$ cat src/rtl/offset_collect_stage_pkg.sv
// Shared types and default sizes for the offset collect stage and its expected-sequence counter.
package offset_collect_stage_pkg;

  localparam int OC_BW     = 8;
  localparam int OC_DIM    = 2;
  localparam int OC_CNT_BW = 16;

  typedef enum logic [1:0] {OC_IDLE, OC_RUN, OC_DONE} oc_state_e;

  typedef logic [OC_BW-1:0] oc_ofs_t;

endpackage

$ cat src/rtl/offset_collect_stage_nd_expect_counter.sv
// Regenerates the N-D offset sequence of one range; dim DIM-1 is innermost.
// exp_last flags the beat on which every dim would carry.
module nd_expect_counter
  import offset_collect_stage_pkg::*;
#(
  parameter int BW  = OC_BW,
  parameter int DIM = OC_DIM
) (
  input  logic                    i_clk,
  input  logic                    i_restart,
  input  logic                    i_step,
  input  logic [DIM-1:0][BW-1:0]  i_beg,
  input  logic [DIM-1:0][BW-1:0]  i_end,
  input  logic [DIM-1:0][BW-1:0]  i_stride,
  output logic [DIM-1:0][BW-1:0]  o_exp,
  output logic                    o_exp_last
);

  logic [DIM-1:0][BW-1:0] r_beg;
  logic [DIM-1:0][BW-1:0] r_end;
  logic [DIM-1:0][BW-1:0] r_stride;
  logic [DIM-1:0][BW-1:0] r_exp;
  logic [DIM-1:0][BW-1:0] w_sum;
  logic [DIM-1:0][BW-1:0] w_nxt;
  logic [DIM-1:0]         w_wrap;
  logic [DIM-1:0]         w_adv;

  // An empty dim (end<=beg) or zero stride pins the dim at beg and always carries.
  always_comb begin
    w_sum  = '0;
    w_nxt  = '0;
    w_wrap = '0;
    w_adv  = '0;
    for (int d = 0; d < DIM; d++) begin
      w_sum[d]  = r_exp[d] + r_stride[d];
      w_wrap[d] = (r_end[d] <= r_beg[d]) || (r_stride[d] == '0) || (w_sum[d] >= r_end[d]);
      w_nxt[d]  = w_wrap[d] ? r_beg[d] : w_sum[d];
    end
    w_adv[DIM-1] = 1'b1;
    for (int d = DIM-2; d >= 0; d--) begin
      w_adv[d] = w_adv[d+1] && w_wrap[d+1];
    end
  end

  assign o_exp      = r_exp;
  assign o_exp_last = w_adv[0] && w_wrap[0];

  always_ff @(posedge i_clk) begin
    if (i_restart) begin
      r_beg    <= i_beg;
      r_end    <= i_end;
      r_stride <= i_stride;
      r_exp    <= i_beg;
    end else if (i_step) begin
      for (int d = 0; d < DIM; d++) begin
        if (w_adv[d]) r_exp[d] <= w_nxt[d];
      end
    end
  end

endmodule

$ cat src/rtl/offset_collect_stage.sv
// Terminates an N-D offset beat stream: counts beats per range and emits one summary.
// Define OFFSET_COLLECT_CHECK_EN to compare each beat against the regenerated expected sequence.
module offset_collect_stage
  import offset_collect_stage_pkg::*;
#(
  parameter int BW     = OC_BW,
  parameter int DIM    = OC_DIM,
  parameter int CNT_BW = OC_CNT_BW
) (
  input  logic                    i_clk,
  input  logic                    i_rst,
  input  logic                    cfg_rdy,
  output logic                    cfg_ack,
  input  logic [DIM-1:0][BW-1:0]  i_ofs_beg,
  input  logic [DIM-1:0][BW-1:0]  i_ofs_end,
  input  logic [DIM-1:0][BW-1:0]  i_stride,
  input  logic                    src_rdy,
  output logic                    src_ack,
  input  logic [DIM-1:0][BW-1:0]  i_ofs,
  input  logic                    i_islast,
  output logic                    dst_rdy,
  input  logic                    dst_ack,
  output logic [CNT_BW-1:0]       o_count,
  output logic [DIM-1:0][BW-1:0]  o_last_ofs,
  output logic                    o_err
);

  oc_state_e              r_state;
  logic [CNT_BW-1:0]      r_count;
  logic [DIM-1:0][BW-1:0] r_last_ofs;

  function automatic logic [CNT_BW-1:0] sat_inc(input logic [CNT_BW-1:0] v);
    return (&v) ? v : v + CNT_BW'(1);
  endfunction

  assign cfg_ack    = cfg_rdy && (r_state == OC_IDLE);
  assign src_ack    = src_rdy && (r_state == OC_RUN);
  assign dst_rdy    = (r_state == OC_DONE);
  assign o_count    = r_count;
  assign o_last_ofs = r_last_ofs;

  always_ff @(posedge i_clk) begin
    if (!i_rst) begin
      r_state    <= OC_IDLE;
      r_count    <= '0;
      r_last_ofs <= '0;
    end else begin
      case (r_state)
        OC_IDLE: if (cfg_rdy) begin
          r_state    <= OC_RUN;
          r_count    <= '0;
          r_last_ofs <= '0;
        end
        OC_RUN: if (src_rdy) begin
          r_count    <= sat_inc(r_count);
          r_last_ofs <= i_ofs;
          if (i_islast) r_state <= OC_DONE;
        end
        OC_DONE: if (dst_ack) r_state <= OC_IDLE;
        default: r_state <= OC_IDLE;
      endcase
    end
  end

`ifdef OFFSET_COLLECT_CHECK_EN
  logic [DIM-1:0][BW-1:0] w_exp;
  logic                   w_exp_last;
  logic                   w_bad;
  logic                   r_err;

  nd_expect_counter #(.BW(BW), .DIM(DIM)) u_expect (
    .i_clk      (i_clk),
    .i_restart  (cfg_ack),
    .i_step     (src_ack),
    .i_beg      (i_ofs_beg),
    .i_end      (i_ofs_end),
    .i_stride   (i_stride),
    .o_exp      (w_exp),
    .o_exp_last (w_exp_last)
  );

  assign w_bad = (i_ofs != w_exp) || (i_islast != w_exp_last);
  assign o_err = r_err;

  // Sticky for the whole range; cleared only when the next descriptor is taken.
  always_ff @(posedge i_clk) begin
    if (!i_rst)       r_err <= 1'b0;
    else if (cfg_ack) r_err <= 1'b0;
    else if (src_ack && w_bad) r_err <= 1'b1;
  end
`else
  logic w_unused_cfg;
  assign w_unused_cfg = ^{i_ofs_beg, i_ofs_end, i_stride};
  assign o_err = 1'b0;
`endif

endmodule
$ cat config.mk
export PLATFORM = ihp-sg13g2
export DESIGN_NAME = offset_collect_stage
export DESIGN_NICKNAME = d
export VERILOG_FILES = /design/src/rtl/offset_collect_stage_pkg.sv /design/src/rtl/offset_collect_stage_nd_expect_counter.sv /design/src/rtl/offset_collect_stage.sv
export SDC_FILE = /design/constraint.sdc
export NUM_CORES = 1
export LEC_CHECK = 0
export ABC_AREA = 0
export BUFFER_PORTS_ARGS = -buffer_cell sg13g2_buf_2
export CORE_UTILIZATION = 46
export CTS_CLUSTER_DIAMETER = 40
export DETAILED_ROUTE_END_ITERATION = 10
export HOLD_SLACK_MARGIN = 0.1
export PLACE_DENSITY = 0.84
export SYNTH_ARGS = -nofsm -noshare
export SYNTH_HDL_FRONTEND = slang
export SYNTH_SLANG_ARGS = --single-unit
$ cat constraint.sdc
create_clock -name i_clk -period 1.5 [get_ports i_clk]
set_input_delay 0.075 -clock i_clk [delete_from_list [all_inputs] [get_ports i_clk]]
set_output_delay 0.075 -clock i_clk [all_outputs]
set_load 0.1 [all_outputs]
-- After elaboration in Yosys (flattened, before gate mapping)
Index checks and enable logic that the tools add are counted.
- bits in registers: 34
- input bits: 70
- output and inout bits: 36
- logic and storage cells: 31
- add/subtract/negate cells: 1
- equal/unequal tests: 7
- muxes and demuxes: 11
- reduce and logical (&&, ||, !) cells: 8
- operators with widths (kind ; count):
    two-way mux 16 bit ; 4
    one-hot mux 16 bit (2 select lines) ; 2
    adder 16 x 1 -> 16 bit (second input constant) ; 1
    AND reduction 16 bit ; 1
    two-way mux 2 bit ; 4
    inequality test 2 bit (second input constant) ; 4
    AND reduction 4 bit ; 2
    one-hot mux 2 bit (3 select lines) ; 1
    AND reduction 3 bit ; 1
    == test 2 x 1 -> 1 bit (second input constant) ; 1
    == test 2 bit (second input constant) ; 1
    logical AND 1 bit ; 2
    logical NOT 2 bit ; 1
    inequality test 2 x 1 -> 1 bit (second input constant) ; 1
    nonzero test 2 bit ; 1

-- Depth between registers and ports, before layout
- depth after elaboration: 4
- mapped depth: 7
- mapped depth without buffers: 5

-- Least setup slack after synthesis
OpenSTA, ideal clock, no wires.
- path type: register -> register
- start: register r_count[0], in the netlist o_count[0]
- end: register r_count[7], in the netlist o_count[7]
- library setup time: 124 ps
- arrival: 1689 ps
- required time: 1376 ps
- slack: -314 ps
- cell stages (with the launch flop): 8
- path buffers: 2
- period minus slack after synthesis: 1814 ps
- cells stage by stage: dfrbpq_1 > and4_1 > buf_8 > nand4_1 > o21ai_1 > buf_8 > o21ai_1 > a21oi_2
- longest elaborated chain between the ends: 4
- elaborated cells on any way between the ends: 7
- classes of those cells: 1 x add/sub; 1 x eq/ne; 3 x mux; 2 x reduce/logical
- RTL lines (what ; line ; text):
    start, declared ; offset_collect_stage.sv:29 ; logic [CNT_BW-1:0] r_count;
    start signal, assigned ; offset_collect_stage.sv:55 ; r_count <= sat_inc(r_count);
    adder 16 x 1 -> 16 bit ; offset_collect_stage.sv:33 ; return (&v) ? v : v + CNT_BW'(1);
    two-way mux 16 bit ; offset_collect_stage.sv:33 ;
    two-way mux 16 bit ; offset_collect_stage.sv:54 ; OC_RUN: if (src_rdy) begin
    one-hot mux 16 bit (2 select lines) ; offset_collect_stage.sv:48 ; case (r_state)
Parallel ways exist; a longest one is shown, timed or not. The select of a mux whose other input is x is not followed.
A chain may end at the register's enable or synchronous reset.

-- Final worst setup path
- start: register r_count[7], in the netlist o_count[7]
- end: register r_count[5], in the netlist o_count[5]
- longest elaborated chain between the ends: 3
- RTL lines (what ; line):
    AND reduction 16 bit ; offset_collect_stage.sv:33
    inequality test 2 bit (no line) ; --
    AND reduction 4 bit (no line) ; --
Every way passes these cells.

==> key figures <==
Floorplanning
  – Std-Cell Core Area: ~0.0066 mm2
  – Effective utilization at floorplan: 48.9%
  – # IOs: about 110
  – Die span in x: 119 um
  – Std-Cell Rows: 21
  – Chip Height: 119 um
  – DIE AREA: between 0.01 and 0.015 mm2
  – Well-Tap Cells: 0

Worst setup path
  – Worst setup path class: flip-flop to flip-flop
  – Last element of the critical path: o_count[5]
  – Required arrival time at the worst endpoint: 1.60 ns
  – Launch instance of the worst register-to-register path: o_count[7]
  – Reg-to-Reg End: o_count[5]
  – R2R setup slack: 0.15 ns
  – CP startpoint kind: flip-flop
  – Critical Path Sink Type: flip-flop
  – Worst Path Max Fanout: 8
  – Depth of the worst register-to-register path: 7
  – Signal arrival time at the worst endpoint: 1.45 ns
  – Timing startpoint of the critical path: o_count[7]

Worst hold path
  – Kind of path behind the tightest hold check: input port to flip-flop

Drt
  – Number of design-rule violations left by the first detailed-router iteration: approximately 110
  – Mean number of vias per cell: 5.40
  – Number of remaining DRC errors: 0
  – Detailed-route via count: 1,820
  – Post-detailed-route wirelength per cell: 22.0 um
  – DR WL Metal4: approximately 210 um
  – Number of optimization iterations in the first detailed-route pass: 4
  – Wire length after detailed routing: 7420 um
  – Sum of routed wire segments on Metal2: approximately 4400 um
  – Sum of Metal3 wire segment lengths after detailed routing: 2850 um
  – Antenna Violating Nets Remaining: 0

Power and ir drop
  – Clk network pwr share: 23.5%
  – Cell area power density: 440 mW/mm2
  – Switching share of power: 21.0%
  – Share of power burned in combinational logic: 13.5%
  – Leak: 0.154 uW
  – Internal Power: 1580 uW
  – Sequential group share of total power: 63.0%
  – Switching Power: 419 uW
  – VDD IR max: 4780 uV

Global route
  – Vias in the first global route: 1,872
  – Wire length of the first global-routing pass: 11,700 um
  – Overall track demand over capacity in global routing: 7.49%
  – Antenna violations before repair: 0
  – Largest net degree at the start of global routing: 9
  – Remaining Overflow, GRT: 0

Timing
  – RSZ-0062 raised after global routing: false
  – Worst hold slack across all endpoints: 0.124 ns
  – Worst slew margin: between 90% and 100%
  – Clock period minus worst slack: 1.35 ns
  – Setup slack after layout: 0.149 ns
  – Setup skew after layout: 0.00518 ns
  – Transition time at the pin with the least slew margin: roughly 0.22 ns
  – Setup TNS after final layout: 0 ns
  – Final clock period utilization by the worst path: 90.1%
  – Highest Clock Rate: about 0.74 GHz
  – Number of max-fanout violations in the final report: 0
  – Count of pins over their slew limit: 0
  – Count of endpoints failing hold in the final timing report: 0
  – Setup-violating endpoint count in the final report: 0

Clock tree
  – Clock tree from TritonCTS: built
  – Maximum clock path buffer count: 2
  – CTS sink count: 34
  – H-tree lvl count: 3
  – Clock-pin slew reported for the worst setup and hold paths after clock tree synthesis: 0.04 ns
  – CTS Buf Count: 9
  – Skew-Pair Late Insertion Delay: 0.22 ns
  – Master cell of the clock root buffer: sg13g2_buf_4

Final layout
  – Number of filler instances in the final layout: about 330
  – Layout Cells excl Fill: approximately 340
  – Count of antenna diodes in the layout: 0
  – Final core utilization: about 70%
  – Combined area of the multi-input logic cells: roughly 0.0014 mm2
  – Net count, final: ~400
  – Ratio of cells with drive above 1 in the final layout: 24.0%
  – Most frequent cells in the layout: sg13g2_buf_2 (56), sg13g2_tiehi (34), sg13g2_a21oi_1 (30)
  – Syn-to-layout area delta: 40.6%
  – Register cell area after layout: 0.00168 mm2
  – Leading cell type in the layout, fill and taps excluded: sg13g2_buf_2

Logic synthesis
  – Seq/Total Area, Yosys: about half
  – Netlist area before placement: 0.00323 mm2
  – Post-synthesis average cell area: roughly 16 um2
  – Most common flop cell mapped by yosys: sg13g2_dfrbpq_1
  – Number of different library cells in the post-synthesis netlist: 31
  – Synthesized instance count: just over 200
  – Number of register bits inferred by synthesis: 34
  – Yosys Warn Count: 1

Place
  – HPWL after detailed placement: 5570 um
  – Global placer's final weighted congestion: 0.503
  – Placed cell count: 303
  – I/O Buffers: 56
  – Worst setup slack before clock tree synthesis: about 0.13 ns

Run
  – # Max-Cap Violations: 0

Outcome
  – Status: complete, no violations
[worst min path at each step]
| stage | end | slack (ns) | cells after the start | startpoint |
|---|---|---|---|---|
| floorplan | o_last_ofs[0] | 0.19 | 2 | i_ofs[0] |
| global placement | o_last_ofs[11] | 0.25 | 3 | i_ofs[11] |
| detailed placement | o_last_ofs[15] | 0.26 | 3 | i_ofs[15] |
| CTS | r_state[1] | 0.13 | 4 | i_islast |
| global route | r_state[1] | 0.15 | 4 | i_islast |
| finish | r_state[1] | 0.12 | 4 | i_islast |
[through the flow]
step,power [uW],instance area (um2)
6_report,2000,4540
5_1_grt,2070,4540
4_1_cts,2000,4530
3_5_place_dp,1510,4070
3_3_place_gp,1500,4070
2_1_floorplan,1440,3480
[critical path: stages (launching register included)]
cell             delay [ns]
sg13g2_dfrbpq_2        0.22
sg13g2_nand4_1         0.18
sg13g2_or4_1           0.26
sg13g2_o21ai_1         0.11
sg13g2_buf_2           0.15
sg13g2_buf_1           0.14
sg13g2_o21ai_1         0.08
sg13g2_a21oi_1         0.07
[Yosys cell counts (2+ instances only)]
master,count,area (um2)
sg13g2_and2_1,6,54.4
sg13g2_inv_1,5,27.2
sg13g2_nand3_1,23,209
sg13g2_nand2b_1,3,27.2
sg13g2_buf_1,11,79.8
sg13g2_nor3_1,8,72.6
sg13g2_or2_1,2,18.1
sg13g2_nor2_1,10,72.6
sg13g2_or4_2,3,49.0
sg13g2_a21oi_1,30,272
sg13g2_o21ai_1,15,136
sg13g2_or4_1,3,43.5
sg13g2_a21oi_2,2,29.0
sg13g2_dfrbpq_1,34,1670
sg13g2_and4_1,2,29.0
sg13g2_nand2_1,26,189
sg13g2_nand4_1,4,43.5
sg13g2_buf_8,2,47.2
sg13g2_nor2b_1,2,18.1
[layer usage]
layer / track usage, % / vias to the layer above / share of wire (%)
Metal3: 10.1 / 52 / 38
Metal5: 0 / - / 0
Metal4: 0 / 0 / 2.8
Metal1: - / 966 / -
Metal2: 21.3 / 802 / 59
[cell type report]
cell class                 count  share of cell area (%)
clock buffer                  10                    3.04
clock inverter                 6                   0.720
inverter                       5                   0.600
multi-input combinational    148                    30.5
sequential                    34                    37.0
tie                           35                    5.60
timing repair buffer          99                    22.5
[flip-flops by register name, summed over array words and instances (netlist names)]
| name | count |
|---|---|
| o_last_ofs | 16 |
| o_count | 16 |
| r_state | 2 |
[power by group through the flow]
stage | Clock, uW | Combinational, uW | Sequential, uW
2_1_floorplan | 0 | 115 | 1320
3_3_place_gp | 0 | 231 | 1270
3_5_place_dp | 0 | 236 | 1270
4_1_cts | 480 | 265 | 1260
5_1_grt | 521 | 290 | 1260
6_report | 469 | 270 | 1260
[logic make-up after synthesis]
kind of cell	Yosys count	synth area share [%]
xor+xnor	1	0.450
mux	1	0.562
simple gates	97	27.6
buf+inv	19	5.06
compound gates	49	14.3
flops	34	51.6
other cells	2	0.450
[repair_timing]
action                                  4_1_cts  5_1_grt
endpoints found under the hold margin        19        0
setup buffers                                 0        0
gates resized for setup                       0        1
hold buffers                                 18        0
endpoints found under the setup margin        0        4
(Power assumes the default switching activity.)
